$ cat src/rtl/dwrr_pkt_sched_if.sv
// Request, length and quantum inputs plus per-beat grant outputs of the DWRR packet scheduler.
// The requester/link side uses the master modport; the scheduler uses the slave modport.
interface dwrr_pkt_sched_if #(
    parameter int NUM_REQS = 4,
    parameter int QWID     = 8,
    parameter int LWID     = 4
);
    logic [NUM_REQS-1:0]      reqs;
    logic [NUM_REQS*LWID-1:0] req_len;
    logic [NUM_REQS*QWID-1:0] input_quantums;
    logic                     out_ready;
    logic [NUM_REQS-1:0]      gnt;
    logic                     beat_valid;
    logic                     sop;
    logic                     eop;

    modport master (
        output reqs, req_len, input_quantums, out_ready,
        input  gnt, beat_valid, sop, eop
    );

    modport slave (
        input  reqs, req_len, input_quantums, out_ready,
        output gnt, beat_valid, sop, eop
    );
endinterface

$ cat src/rtl/dwrr_pkt_sched.sv
// Deficit-weighted round-robin scheduler for multi-beat packets on one shared output link.
// Optional DWRR_SKIP_EN: the round-robin pointer jumps straight to the next requesting index.
module dwrr_pkt_sched #(
    parameter int NUM_REQS = 4,
    parameter int QWID     = 8,
    parameter int LWID     = 4,
    parameter int CNTWID   = (NUM_REQS > 1) ? $clog2(NUM_REQS) : 1
) (
    input logic             clk,
    input logic             rst,
    dwrr_pkt_sched_if.slave bus
);
    typedef enum logic [1:0] {IDLE, EVAL, XFER} state_e;

    state_e            state_q, state_d;
    logic [CNTWID-1:0] rrPtr_q, rrPtr_d;
    logic              fresh_q, fresh_d;
    logic [QWID-1:0]   def_q [NUM_REQS];
    logic [QWID-1:0]   def_d [NUM_REQS];
    logic [LWID-1:0]   len_q, len_d;
    logic [LWID-1:0]   beatCnt_q, beatCnt_d;

    logic [LWID-1:0]     curLen;
    logic [LWID-1:0]     effLen;
    logic [QWID-1:0]     curQuantum;
    logic [QWID-1:0]     curDef;
    logic [QWID:0]       addSum;
    logic                lastBeat;
    logic [CNTWID-1:0]   nextPtr;
    logic [CNTWID-1:0]   advPtr;
    logic [NUM_REQS-1:0] skipClear;

    assign curLen     = bus.req_len[rrPtr_q*LWID +: LWID];
    assign effLen     = (curLen == '0) ? LWID'(1) : curLen;
    assign curQuantum = bus.input_quantums[rrPtr_q*QWID +: QWID];
    assign curDef     = def_q[rrPtr_q];
    assign addSum     = {1'b0, curDef} + {1'b0, curQuantum};
    assign lastBeat   = (beatCnt_q == len_q - 1'b1);
    assign nextPtr    = (rrPtr_q == CNTWID'(NUM_REQS-1)) ? '0 : rrPtr_q + 1'b1;

`ifdef DWRR_SKIP_EN
    int   idx;
    logic found;

    // Rotating search from cur+1; idle indices passed over lose their deficit, as a full visit would do.
    always_comb begin
        advPtr    = nextPtr;
        skipClear = '0;
        found     = 1'b0;
        idx       = 0;
        for (int k = 1; k < NUM_REQS; k++) begin
            idx = (int'(rrPtr_q) + k) % NUM_REQS;
            if (!found) begin
                if (bus.reqs[idx]) begin
                    found  = 1'b1;
                    advPtr = CNTWID'(idx);
                end else begin
                    skipClear[idx] = 1'b1;
                end
            end
        end
        if (!found) begin
            skipClear = '0;
        end
    end
`else
    assign advPtr    = nextPtr;
    assign skipClear = '0;
`endif

    always_comb begin
        state_d   = state_q;
        rrPtr_d   = rrPtr_q;
        fresh_d   = fresh_q;
        len_d     = len_q;
        beatCnt_d = beatCnt_q;
        for (int i = 0; i < NUM_REQS; i++) begin
            def_d[i] = def_q[i];
        end

        case (state_q)
            IDLE: begin
                if (|bus.reqs) begin
                    state_d = EVAL;
                end
            end
            EVAL: begin
                if (fresh_q) begin
                    def_d[rrPtr_q] = addSum[QWID] ? '1 : addSum[QWID-1:0];
                    fresh_d        = 1'b0;
                end else if (bus.reqs[rrPtr_q] && (curDef >= QWID'(effLen))) begin
                    len_d     = effLen;
                    beatCnt_d = '0;
                    state_d   = XFER;
                end else begin
                    if (!bus.reqs[rrPtr_q]) begin
                        def_d[rrPtr_q] = '0;
                    end
                    for (int i = 0; i < NUM_REQS; i++) begin
                        if (skipClear[i]) begin
                            def_d[i] = '0;
                        end
                    end
                    rrPtr_d = advPtr;
                    fresh_d = 1'b1;
                    state_d = (|bus.reqs) ? EVAL : IDLE;
                end
            end
            XFER: begin
                // The packet is committed: only out_ready and the latched length matter here.
                if (bus.out_ready) begin
                    beatCnt_d = beatCnt_q + 1'b1;
                    if (lastBeat) begin
                        def_d[rrPtr_q] = curDef - QWID'(len_q);
                        fresh_d        = 1'b0;
                        state_d        = EVAL;
                    end
                end
            end
            default: begin
                state_d = IDLE;
            end
        endcase
    end

    always_ff @(posedge clk or negedge rst) begin
        if (!rst) begin
            state_q   <= IDLE;
            rrPtr_q   <= '0;
            fresh_q   <= 1'b1;
            len_q     <= '0;
            beatCnt_q <= '0;
            for (int i = 0; i < NUM_REQS; i++) begin
                def_q[i] <= '0;
            end
        end else begin
            state_q   <= state_d;
            rrPtr_q   <= rrPtr_d;
            fresh_q   <= fresh_d;
            len_q     <= len_d;
            beatCnt_q <= beatCnt_d;
            for (int i = 0; i < NUM_REQS; i++) begin
                def_q[i] <= def_d[i];
            end
        end
    end

    assign bus.gnt        = (state_q == XFER) ? (NUM_REQS'(1) << rrPtr_q) : '0;
    assign bus.beat_valid = (state_q == XFER);
    assign bus.sop        = (state_q == XFER) && (beatCnt_q == '0);
    assign bus.eop        = (state_q == XFER) && lastBeat;
endmodule

$ cat src/flat_wrapper.sv
// flat-port wrapper written by rule: the top's interface ports become plain ports
module dwrr_pkt_sched_flat 
#(
    parameter int NUM_REQS = 4,
    parameter int QWID     = 8,
    parameter int LWID     = 4,
    parameter int CNTWID   = (NUM_REQS > 1) ? $clog2(NUM_REQS) : 1
)
  (clk, rst, bus_reqs, bus_req_len, bus_input_quantums, bus_out_ready, bus_gnt, bus_beat_valid, bus_sop, bus_eop);
  dwrr_pkt_sched_if #(.NUM_REQS(NUM_REQS), .QWID(QWID), .LWID(LWID)) bus_i ();
  input logic clk;
  input logic rst;
  input wire logic [$bits(bus_i.reqs)-1:0] bus_reqs;
  input wire logic [$bits(bus_i.req_len)-1:0] bus_req_len;
  input wire logic [$bits(bus_i.input_quantums)-1:0] bus_input_quantums;
  input wire logic [$bits(bus_i.out_ready)-1:0] bus_out_ready;
  output wire logic [$bits(bus_i.gnt)-1:0] bus_gnt;
  output wire logic [$bits(bus_i.beat_valid)-1:0] bus_beat_valid;
  output wire logic [$bits(bus_i.sop)-1:0] bus_sop;
  output wire logic [$bits(bus_i.eop)-1:0] bus_eop;
  assign bus_i.reqs = bus_reqs;
  assign bus_i.req_len = bus_req_len;
  assign bus_i.input_quantums = bus_input_quantums;
  assign bus_i.out_ready = bus_out_ready;
  assign bus_gnt = bus_i.gnt;
  assign bus_beat_valid = bus_i.beat_valid;
  assign bus_sop = bus_i.sop;
  assign bus_eop = bus_i.eop;
  dwrr_pkt_sched #(.NUM_REQS(NUM_REQS), .QWID(QWID), .LWID(LWID), .CNTWID(CNTWID)) u_core (.clk(clk), .rst(rst), .bus(bus_i));
endmodule
$ cat config.mk
export PLATFORM = ihp-sg13g2
export DESIGN_NAME = dwrr_pkt_sched_flat
export DESIGN_NICKNAME = d
export VERILOG_FILES = /design/src/rtl/dwrr_pkt_sched_if.sv /design/src/rtl/dwrr_pkt_sched.sv /design/src/flat_wrapper.sv
export SDC_FILE = /design/constraint.sdc
export NUM_CORES = 1
export LEC_CHECK = 0
export ABC_AREA = 1
export BUFFER_PORTS_ARGS = -buffer_cell sg13g2_buf_2
export CORE_AREA = 35 35 147 150
export CTS_BUF_LIST = sg13g2_buf_4
export DETAILED_ROUTE_END_ITERATION = 8
export DIE_AREA = 0 0 182 185
export PLACE_DENSITY_LB_ADDON = 0.15
export SLEW_MARGIN = 0
export SYNTH_ARGS = -nofsm -noshare
export SYNTH_HDL_FRONTEND = slang
export SYNTH_SLANG_ARGS = --single-unit
$ cat constraint.sdc
create_clock -name clk -period 2.8 [get_ports clk]
set_clock_uncertainty 0.15 [all_clocks]
set_input_delay 0 -clock clk [delete_from_list [all_inputs] [get_ports clk]]
set_output_delay 0 -clock clk [all_outputs]
set_load 0.01 [all_outputs]
**Word level (Yosys, flattened, before mapping)**

Cells that the tools add are included.

- Add/subtract/negate cells: 5
- Order comparisons: 4
- Equal/unequal tests: 11
- Shift operators: 3
- Multiplexer cells: 35
- Bitwise operators: 5
- Reductions and logical operators: 15

Operator list:

| operator | number |
|---|---|
| 32-bit two-way mux | 5 |
| 32-bit bitwise mux | 2 |
| 32-bit case mux with 2 select lines | 1 |
| 32-bit bitwise AND | 1 |
| 8-bit two-way mux | 4 |
| 32-bit inverter | 1 |
| 32-bit by 6-bit variable part select with 8-bit output | 1 |
| 4-bit two-way mux | 5 |
| 8-bit binary-select mux with 2-bit select | 1 |
| 8-bit demux with 2-bit select | 1 |
| 16-bit by 5-bit variable part select with 4-bit output | 1 |
| 2-bit two-way mux | 6 |
| 8-bit by 8-bit adder with 9-bit output | 1 |
| 3-bit AND reduction | 3 |
| 8-bit by 4-bit >= comparator with 1-bit output | 1 |
| 4-bit logical NOT | 2 |
| 4-bit case mux with 2 select lines | 1 |
| 4-bit AND reduction | 2 |
| 8-bit by 4-bit subtractor with 8-bit output | 1 |
| 1-bit two-way mux | 6 |
| 2-bit by 1-bit inequality test with 1-bit output (second input constant) | 3 |
| 3-bit by 2-bit inequality test with 1-bit output (second input constant) | 2 |
| 2-bit case mux with 3 select lines | 1 |
| 5-bit AND reduction | 1 |
| other kinds (19) | 25 |

- Bits in registers: 45
- Logic and storage cells: 87

**Logic depth before layout (Yosys ltp)**

Gate-level depths: netlist of run 1.

- Depth after elaboration: 11
- Mapped depth: 21
- Mapped depth without buffers: 20

**Worst setup path before layout of run 1**

OpenSTA, ideal clock, no wires.

- Kind: reg-to-reg
- Start point: register u_core.rrPtr_q[1]
- End point: register u_core.def_q[17] (netlist bit)
- Data arrival time: 1.602 ns
- Data required time: 2.526 ns
- Slack: 0.925 ns
- Cell stages (with the launch flop): 22
- Buffers on the path: 1
- Clock period less this slack: 1.875 ns
- Cell sequence: dfrbpq_1 > inv_2 > nor2_1 > buf_8 > nand2_1 > nand2_1 > nor2_1 > nor2_1 > a21oi_2 > nand2_2 > nand3_1 > nand2_2 > nand2_2 > nand3_1 > nand3_1 > nand3_1 > nand2_2 > nand2_2 > nand2_2 > nand2_1 > nand2_1 > a21oi_1

- Cells in the longest elaborated chain, start to end: 11
- Elaborated cells between the ends (all ways): 33
- Classes of those cells: 2 x add/sub; 3 x order compare; 2 x eq/ne; 2 x shift; 17 x mux; 3 x bitwise; 4 x reduce/logical

Ends and longest elaborated chain:

| what | line | RTL |
|---|---|---|
| start: declaration | dwrr_pkt_sched.sv:16 | `logic [CNTWID-1:0] rrPtr_q, rrPtr_d;` |
| start signal: assignment | dwrr_pkt_sched.sv:138 | `rrPtr_q <= rrPtr_d;` |
| parallel branches: the longest is 11 deep, another holds 8-bit by 4-bit >= comparator with 1-bit output | - |  |
| end signal: indexed assignment | dwrr_pkt_sched.sv:143 | `def_q[i] <= def_d[i];` |
| end: declaration | dwrr_pkt_sched.sv:18 | `logic [QWID-1:0] def_q [NUM_REQS];` |

Parallel ways; which one is timed is not known. The select of a mux whose other input is x is not followed.
A chain may end at the register's enable or synchronous reset.

**Final worst setup path of run 1**

- Start point: register u_core.rrPtr_q[0]
- End point: register u_core.beatCnt_q[3]

- Cells in the longest elaborated chain, start to end: 8
- Elaborated cells between the ends (all ways): 13
- Classes of those cells: 1 x order compare; 1 x eq/ne; 1 x shift; 6 x mux; 1 x bitwise; 3 x reduce/logical

Ends and longest elaborated chain:

| what | line | RTL |
|---|---|---|
| parallel branches: the longest is 5 deep, another holds 8-bit by 4-bit >= comparator with 1-bit output | - |  |
| 1-bit logical AND (*) | dwrr_pkt_sched.sv:91 | `end else if (bus.reqs[rrPtr_q] && (curDef >= QWID'(effLen))) begin` |
| 2-bit by 1-bit inequality test with 1-bit output (no line) (*) | - |  |
| 4-bit AND reduction (no line) (*) | - |  |
| end signal: assignment | dwrr_pkt_sched.sv:141 | `beatCnt_q <= beatCnt_d;` |
| end: declaration | dwrr_pkt_sched.sv:21 | `logic [LWID-1:0] beatCnt_q, beatCnt_d;` |

Every way passes the cells marked *. The select of a mux whose other input is x is not followed.

==> flow_summary.yaml, run 1 <==
worst_setup_path:
  critPathMaxFanout: 8
  reg2reg_to: "u_core.beatCnt_q[3]"
  regToRegStartpoint: "u_core.rrPtr_q[0]"
  reg2reg_depth: 16
  criticalPathCategory: "flip-flop to flip-flop"
  reg2reg_slack_ns: 0.30
  crit_path_start_kind: "flip-flop"
  worst-endpoint-arrival_ns: 2.44
  max_stage_delay_ns: 0.38
  worst_path_cell_chain: "buf_2, nor2_2, buf_1, a22oi_1, dlygate4sd3_1, and2_1, nand3_1, nand3_1, nand3_1, o21ai_1, o21ai_1, nand3_1, nand4_1, nand2_1, nand2b_2, o21ai_1"
  crit_top_cell: "sg13g2_nand3_1"
  cp_top_family: "simple AND/OR/NAND/NOR gates"
  timing.critical_path.to_type: "flip-flop"
  critPathBufInv: 3
  critPathRequiredTime_ns: 2.74
  crit_path_top_delay_cell: "sg13g2_dlygate4sd3_1"
synth:
  mappedNetlistArea_mm2: 0.006715
  postSynthAreaPerCell_um2: 11.74
  yosysUniqueCellTypes: 28
  ys.warnings.count: 1
  synth-seq-cells: 45
  synth_fp_nets: 627
  cells_after_synthesis: 572
  seq_area_frac_synth_pct: 32.83
outcome:
  run_status: "finished, final reports clean"
routing:
  post_drt_via_cell_ratio: 6.218
  drt-total-wl_um: 17780
  detailroute.wirelength.metal4_um: 898
  antenna_left: 0
  wire_length_on_metal3_um: 8250
  firstDrtPassIters: 5
  route.detailed.wl_per_inst_um: 26.49
  dr.first_iter.drc_count: 293
  drc: 0
  wirelength_metal2_um: 8609
  dr_total_vias: 4172
cells_and_area:
  layout_commonest_cell: "sg13g2_nand2_1"
  mostFrequentLayoutCells: "sg13g2_nand2_1 (166), sg13g2_nor2_1 (78), sg13g2_buf_2 (65), sg13g2_a21oi_1 (64)"
  final_layout_size_suffix_gt1_share_pct: 16.24
  flow.area_growth_from_synthesis_pct: 14.08
  antenna-diode-count: 0
  num-fill-cells: 700
  final_nets: 725
floorplan:
  start_util_pct: 54.77
  tap_cells: 0
  rows: 29
  dieHeight_um: 185
  core_area_mm2: 0.01226
  dieWidth_um: 182
  floorplan.io_pins: 62
  fp.dieArea_mm2: 0.03367
grt:
  grt.total_usage_pct: 6.993
  grt_use_metal3_pct: 11.80
  grt.overflow.total: 0
  grt_pass1_wl_um: 27460
  global_route.peak_usage_layer: "Metal2"
  grt_metal4_use_pct: 0.07831
  vias_in_the_first_global_route: 4103
  grt_max_degree: 9
  global_route_track_usage_on_metal2_pct: 16.61
  initial_antenna_violation_count: 0
clock_tree:
  clk-insertion-delay-late_ns: 0.23
  number_of_buffers_added_for_setup_after_cts: 0
  cts.root.buffer_cell: "sg13g2_buf_4"
  cts_buffer_depth: 2
  sink_count: 45
  cts_inserted_buffers: 9
  cts.clk_slew.worst_paths_ns: 0.05
  tritoncts: "done"
  htree_num_levels: 3
timing:
  fin_tns_setup_ns: 0
  fanout_violations: 0
  hold_viol_final: 0
  final.period_utilization_pct: 89.26
  slew_limit_fails: 0
  fmax_mhz: 400.1
  setup-violations-final: 0
  rsz0062_at_grt: "false"
  period_needed_ns: 2.499
  worst-slew-pin-transition_ns: 0.4967
  timing.slew.headroom_pct: 80.19
run:
  max_cap_viol_count: 0
placement:
  hpwl_um: 14530
  io_buffer_count: 61
  gp_routability_congestion: 0.5407
hold_path:
  hold_crit_depth: 4
  worst_min_delay_path_class: "input pin to flip-flop"
  min-delay-start: "bus_req_len[7]"
  timing.hold.worst_endpoint: "u_core.len_q[3]"
-- cell usage after synthesis, drive strengths merged --
cell	instances	area share (%)
xor2	5	1.1
a221oi	1	0.22
xnor2	19	4.1
nand3	27	3.6
a21oi	69	9.7
inv	45	3.8
dfrbpq	45	33
nor4	2	0.32
nor3	4	0.54
buf	17	2.9
a22oi	25	4.0
nand2	186	21
and2	3	0.41
nor2b	3	0.41
and3	6	1.1
o21ai	19	2.6
nor2	84	9.4
or2	1	0.14
nand4	1	0.16
nand2b	10	1.4
-- cell type report --
class | instances | area (um2) | share of cell area [%]
sequential | 45 | 2205 | 28.78
inverter | 45 | 254.0 | 3.316
timing repair buffer | 104 | 990.7 | 12.93
clock buffer | 9 | 130.6 | 1.705
multi-input combinational | 465 | 4064 | 53.06
clock inverter | 3 | 16.33 | 0.2132
-- metrics by stage --
stage	util [%]	instance area (um2)	cells	worst slack, ns	hold slack [ns]
2_1_floorplan	-	6715	572	0.9245	-0.05299
3_3_place_gp	59.51	7296	646	0.3781	0.1034
3_5_place_dp	59.51	7296	646	0.3182	0.09881
4_1_cts	62.44	7655	671	0.2290	0.01717
5_1_grt	62.48	7660	671	0.04824	0.01898
6_report	62.48	7660	671	0.3008	0.02759
-- per-layer routing --
layer   part of all wire [%]  vias to the layer above
Metal5                  0.11                        -
Metal4                   5.1                        3
Metal3                    46                      152
Metal2                    48                     1927
Metal1                     -                     2090
-- cells by family (layout without fill, tap and decap cells) --
kind of cell / Yosys count / in the layout / synth area share, %
AND/OR/NAND/NOR: 327 / 327 / 38.72
AO/OA/AOI/OAI: 114 / 114 / 16.55
XOR/XNOR: 24 / 24 / 5.189
flip-flops: 45 / 45 / 32.83
buffers and inverters: 62 / 161 / 6.702
-- worst reg2reg max path, stage by stage (launching register included) --
cell and delay, ns:
sg13g2_dfrbpq_1 0.27, sg13g2_buf_2 0.15, sg13g2_nor2_2 0.09, sg13g2_buf_1 0.17, sg13g2_a22oi_1 0.10, sg13g2_dlygate4sd3_1 0.38
sg13g2_and2_1 0.12, sg13g2_nand3_1 0.11, sg13g2_nand3_1 0.07, sg13g2_nand3_1 0.08, sg13g2_o21ai_1 0.05, sg13g2_o21ai_1 0.06
sg13g2_nand3_1 0.05, sg13g2_nand4_1 0.11, sg13g2_nand2_1 0.15, sg13g2_nand2b_2 0.13, sg13g2_o21ai_1 0.12
-- worst max-delay path by stage --
stage	startpoint	endpoint	slack [ns]	depth (start not counted)
5_1_grt	u_core.rrPtr_q[0]	u_core.beatCnt_q[1]	0.05	16
3_5_place_dp	u_core.rrPtr_q[1]	u_core.def_q[8]	0.32	17
4_1_cts	u_core.rrPtr_q[0]	u_core.beatCnt_q[3]	0.23	17
6_report	u_core.rrPtr_q[0]	u_core.beatCnt_q[3]	0.30	16
3_3_place_gp	u_core.rrPtr_q[1]	u_core.def_q[22]	0.38	17
2_1_floorplan	u_core.rrPtr_q[1]	u_core.def_q[17]	0.92	21
-- state kept, by name, indices dropped and copies added, names as in the netlist --
register          count
u_core.def_q         32
u_core.state_q        2
u_core.beatCnt_q      4
u_core.fresh_q        1
u_core.len_q          4
u_core.rrPtr_q        2
-- timing repair --
item / in CTS / in global routing
resized for setup: 0 / 2
endpoints found under the setup margin: 0 / 8
hold buffers: 13 / 0
hold endpoints to repair: 13 / 0
Power of run 1 is not shown: default switching activity piles up to over one toggle a cycle in this logic, so the estimate is an artifact.
==> run 2: changes to the inputs <==
CORE_AREA = 35 35 152 155   (was 35 35 147 150)
DIE_AREA = 0 0 187 190   (was 0 0 182 185)
==> flow_summary.yaml, run 2 (same netlist as run 1, synthesis figures left out) <==
hold_path:
  worst_min_delay_path_class: "input pin to flip-flop"
  hold_crit_depth: 5
floorplan:
  fp.dieArea_mm2: 0.03553
  dieHeight_um: 190
  floorplan.io_pins: 62
  core_area_mm2: 0.01367
  start_util_pct: 49.13
  dieWidth_um: 187
  tap_cells: 0
  rows: 31
worst_setup_path:
  crit_path_start_kind: "flip-flop"
  worst-endpoint-arrival_ns: 2.53
  timing.critical_path.to_type: "flip-flop"
  reg2reg_depth: 18
  critPathRequiredTime_ns: 2.75
  critPathMaxFanout: 7
  criticalPathCategory: "flip-flop to flip-flop"
run:
  max_cap_viol_count: 0
clock_tree:
  cts.root.buffer_cell: "sg13g2_buf_4"
  cts.clk_slew.worst_paths_ns: 0.05
  cts_inserted_buffers: 9
  clk-insertion-delay-late_ns: 0.23
  tritoncts: "done"
  htree_num_levels: 3
  sink_count: 45
  cts_buffer_depth: 2
placement:
  gp_routability_congestion: 0.5349
  io_buffer_count: 61
  hpwl_um: 14310
grt:
  grt_max_degree: 9
  vias_in_the_first_global_route: 4040
  grt_pass1_wl_um: 27060
  initial_antenna_violation_count: 0
  grt.overflow.total: 0
  grt.total_usage_pct: 6.637
cells_and_area:
  layout_commonest_cell: "sg13g2_nand2_1"
  largest-register: "u_core.def_q"
  antenna-diode-count: 0
  mostFrequentLayoutCells: "sg13g2_nand2_1 (164), sg13g2_nor2_1 (79), sg13g2_a21oi_1 (64), sg13g2_buf_2 (63)"
  final_util_pct: 56.48
  final_nets: 732
  final_layout_size_suffix_gt1_share_pct: 15.93
  largest_register_ffs: 32
  num-fill-cells: 808
  flow.area_growth_from_synthesis_pct: 14.97
  reg_top3: "u_core.def_q x32, u_core.beatCnt_q x4, u_core.len_q x4"
routing:
  drt-total-wl_um: 17520
  firstDrtPassIters: 4
  antenna_left: 0
  route.detailed.wl_per_inst_um: 25.84
  dr_total_vias: 4099
  dr.first_iter.drc_count: 216
  drc: 0
  post_drt_via_cell_ratio: 6.046
timing:
  timing.slew.headroom_pct: 82.00
  hold_viol_final: 0
  slew_limit_fails: 0
  fanout_violations: 0
  worst-slew-pin-transition_ns: 0.4513
  period_needed_ns: 2.583
  fmax_mhz: 387.2
  fin_tns_setup_ns: 0
  rsz0062_at_grt: "false"
  final.period_utilization_pct: 92.24
  setup-violations-final: 0
outcome:
  run_status: "finished, final reports clean"
## run 2: cell count changes in the layout (fill, tap and decap cells not counted)
cell                  before  now
sg13g2_dlygate4sd3_1      13   14
sg13g2_buf_2              65   63
sg13g2_nand2_1           166  164
sg13g2_nand2_2            20   22
sg13g2_nor2_1             78   79
sg13g2_buf_1              26   34
sg13g2_nor2_2              6    5
## run 2: worst paths after layout
| path | from | endpoint | slack (ns) |
|---|---|---|---|
| setup / recovery | u_core.rrPtr_q[0] | u_core.rrPtr_q[1] | 0.22 |
| hold / removal | bus_req_len[11] | u_core.len_q[3] | 0.03 |
| setup reg to reg | u_core.rrPtr_q[0] | u_core.rrPtr_q[1] | 0.22 |
| hold reg to reg | u_core.def_q[16] | u_core.def_q[16] | 0.17 |
| max in group asynchronous | rst | u_core.def_q[7] | 1.73 |
| min in group asynchronous | rst | u_core.def_q[16] | 0.20 |
## run 2: final cells by class
class	count	area (um2)	area share, %
multi-input combinational	465	4068	52.69
sequential	45	2205	28.55
timing repair buffer	111	1047	13.56
inverter	45	254.0	3.290
clock buffer	9	130.6	1.692
clock inverter	3	16.33	0.2115
## run 2: critical path, cell delays in order, from the launching register on
cell,delay (ns)
sg13g2_dfrbpq_1,0.25
sg13g2_buf_1,0.14
sg13g2_nor2_1,0.21
sg13g2_buf_1,0.19
sg13g2_a22oi_1,0.10
sg13g2_dlygate4sd3_1,0.40
sg13g2_and2_1,0.10
sg13g2_nand3_1,0.06
sg13g2_nand3_1,0.09
sg13g2_nand3_1,0.06
sg13g2_o21ai_1,0.06
sg13g2_o21ai_1,0.05
sg13g2_nand3_1,0.10
sg13g2_nand4_1,0.06
sg13g2_buf_2,0.09
sg13g2_nand2_1,0.11
sg13g2_nand2_2,0.10
sg13g2_nand2_1,0.06
sg13g2_o21ai_1,0.05
## run 2: per-layer routing
metal | track usage, % | wire, um | up-vias
Metal2 | 15.89 | 8612 | 1842
Metal1 | - | - | 2112
Metal4 | 0 | 927 | 6
Metal3 | 11.08 | 7928 | 139
Metal5 | 0 | 51 | -
## run 2: stage by stage
| step | instance area (um2) | setup slack (ns) | std cells | hold slack, ns |
|---|---|---|---|---|
| after global placement | 7299 | 0.3362 | 647 | 0.08569 |
| final | 7720 | 0.2172 | 678 | 0.02622 |
| after global routing | 7720 | 0.0006937 | 678 | 0.04488 |
| after CTS | 7675 | 0.1424 | 673 | 0.006448 |
| after floorplan | 6715 | 0.9245 | 572 | -0.05299 |
| after detailed placement | 7299 | 0.3031 | 647 | 0.08577 |
## run 2: timing repair
| action | CTS | global route |
|---|---|---|
| hold endpoints to repair | 11 | 0 |
| gates resized for setup | 0 | 2 |
| setup endpoints to repair | 0 | 10 |
| setup buffers | 0 | 5 |
| hold buffers | 14 | 0 |
Power of run 2 is left out for the same reason.
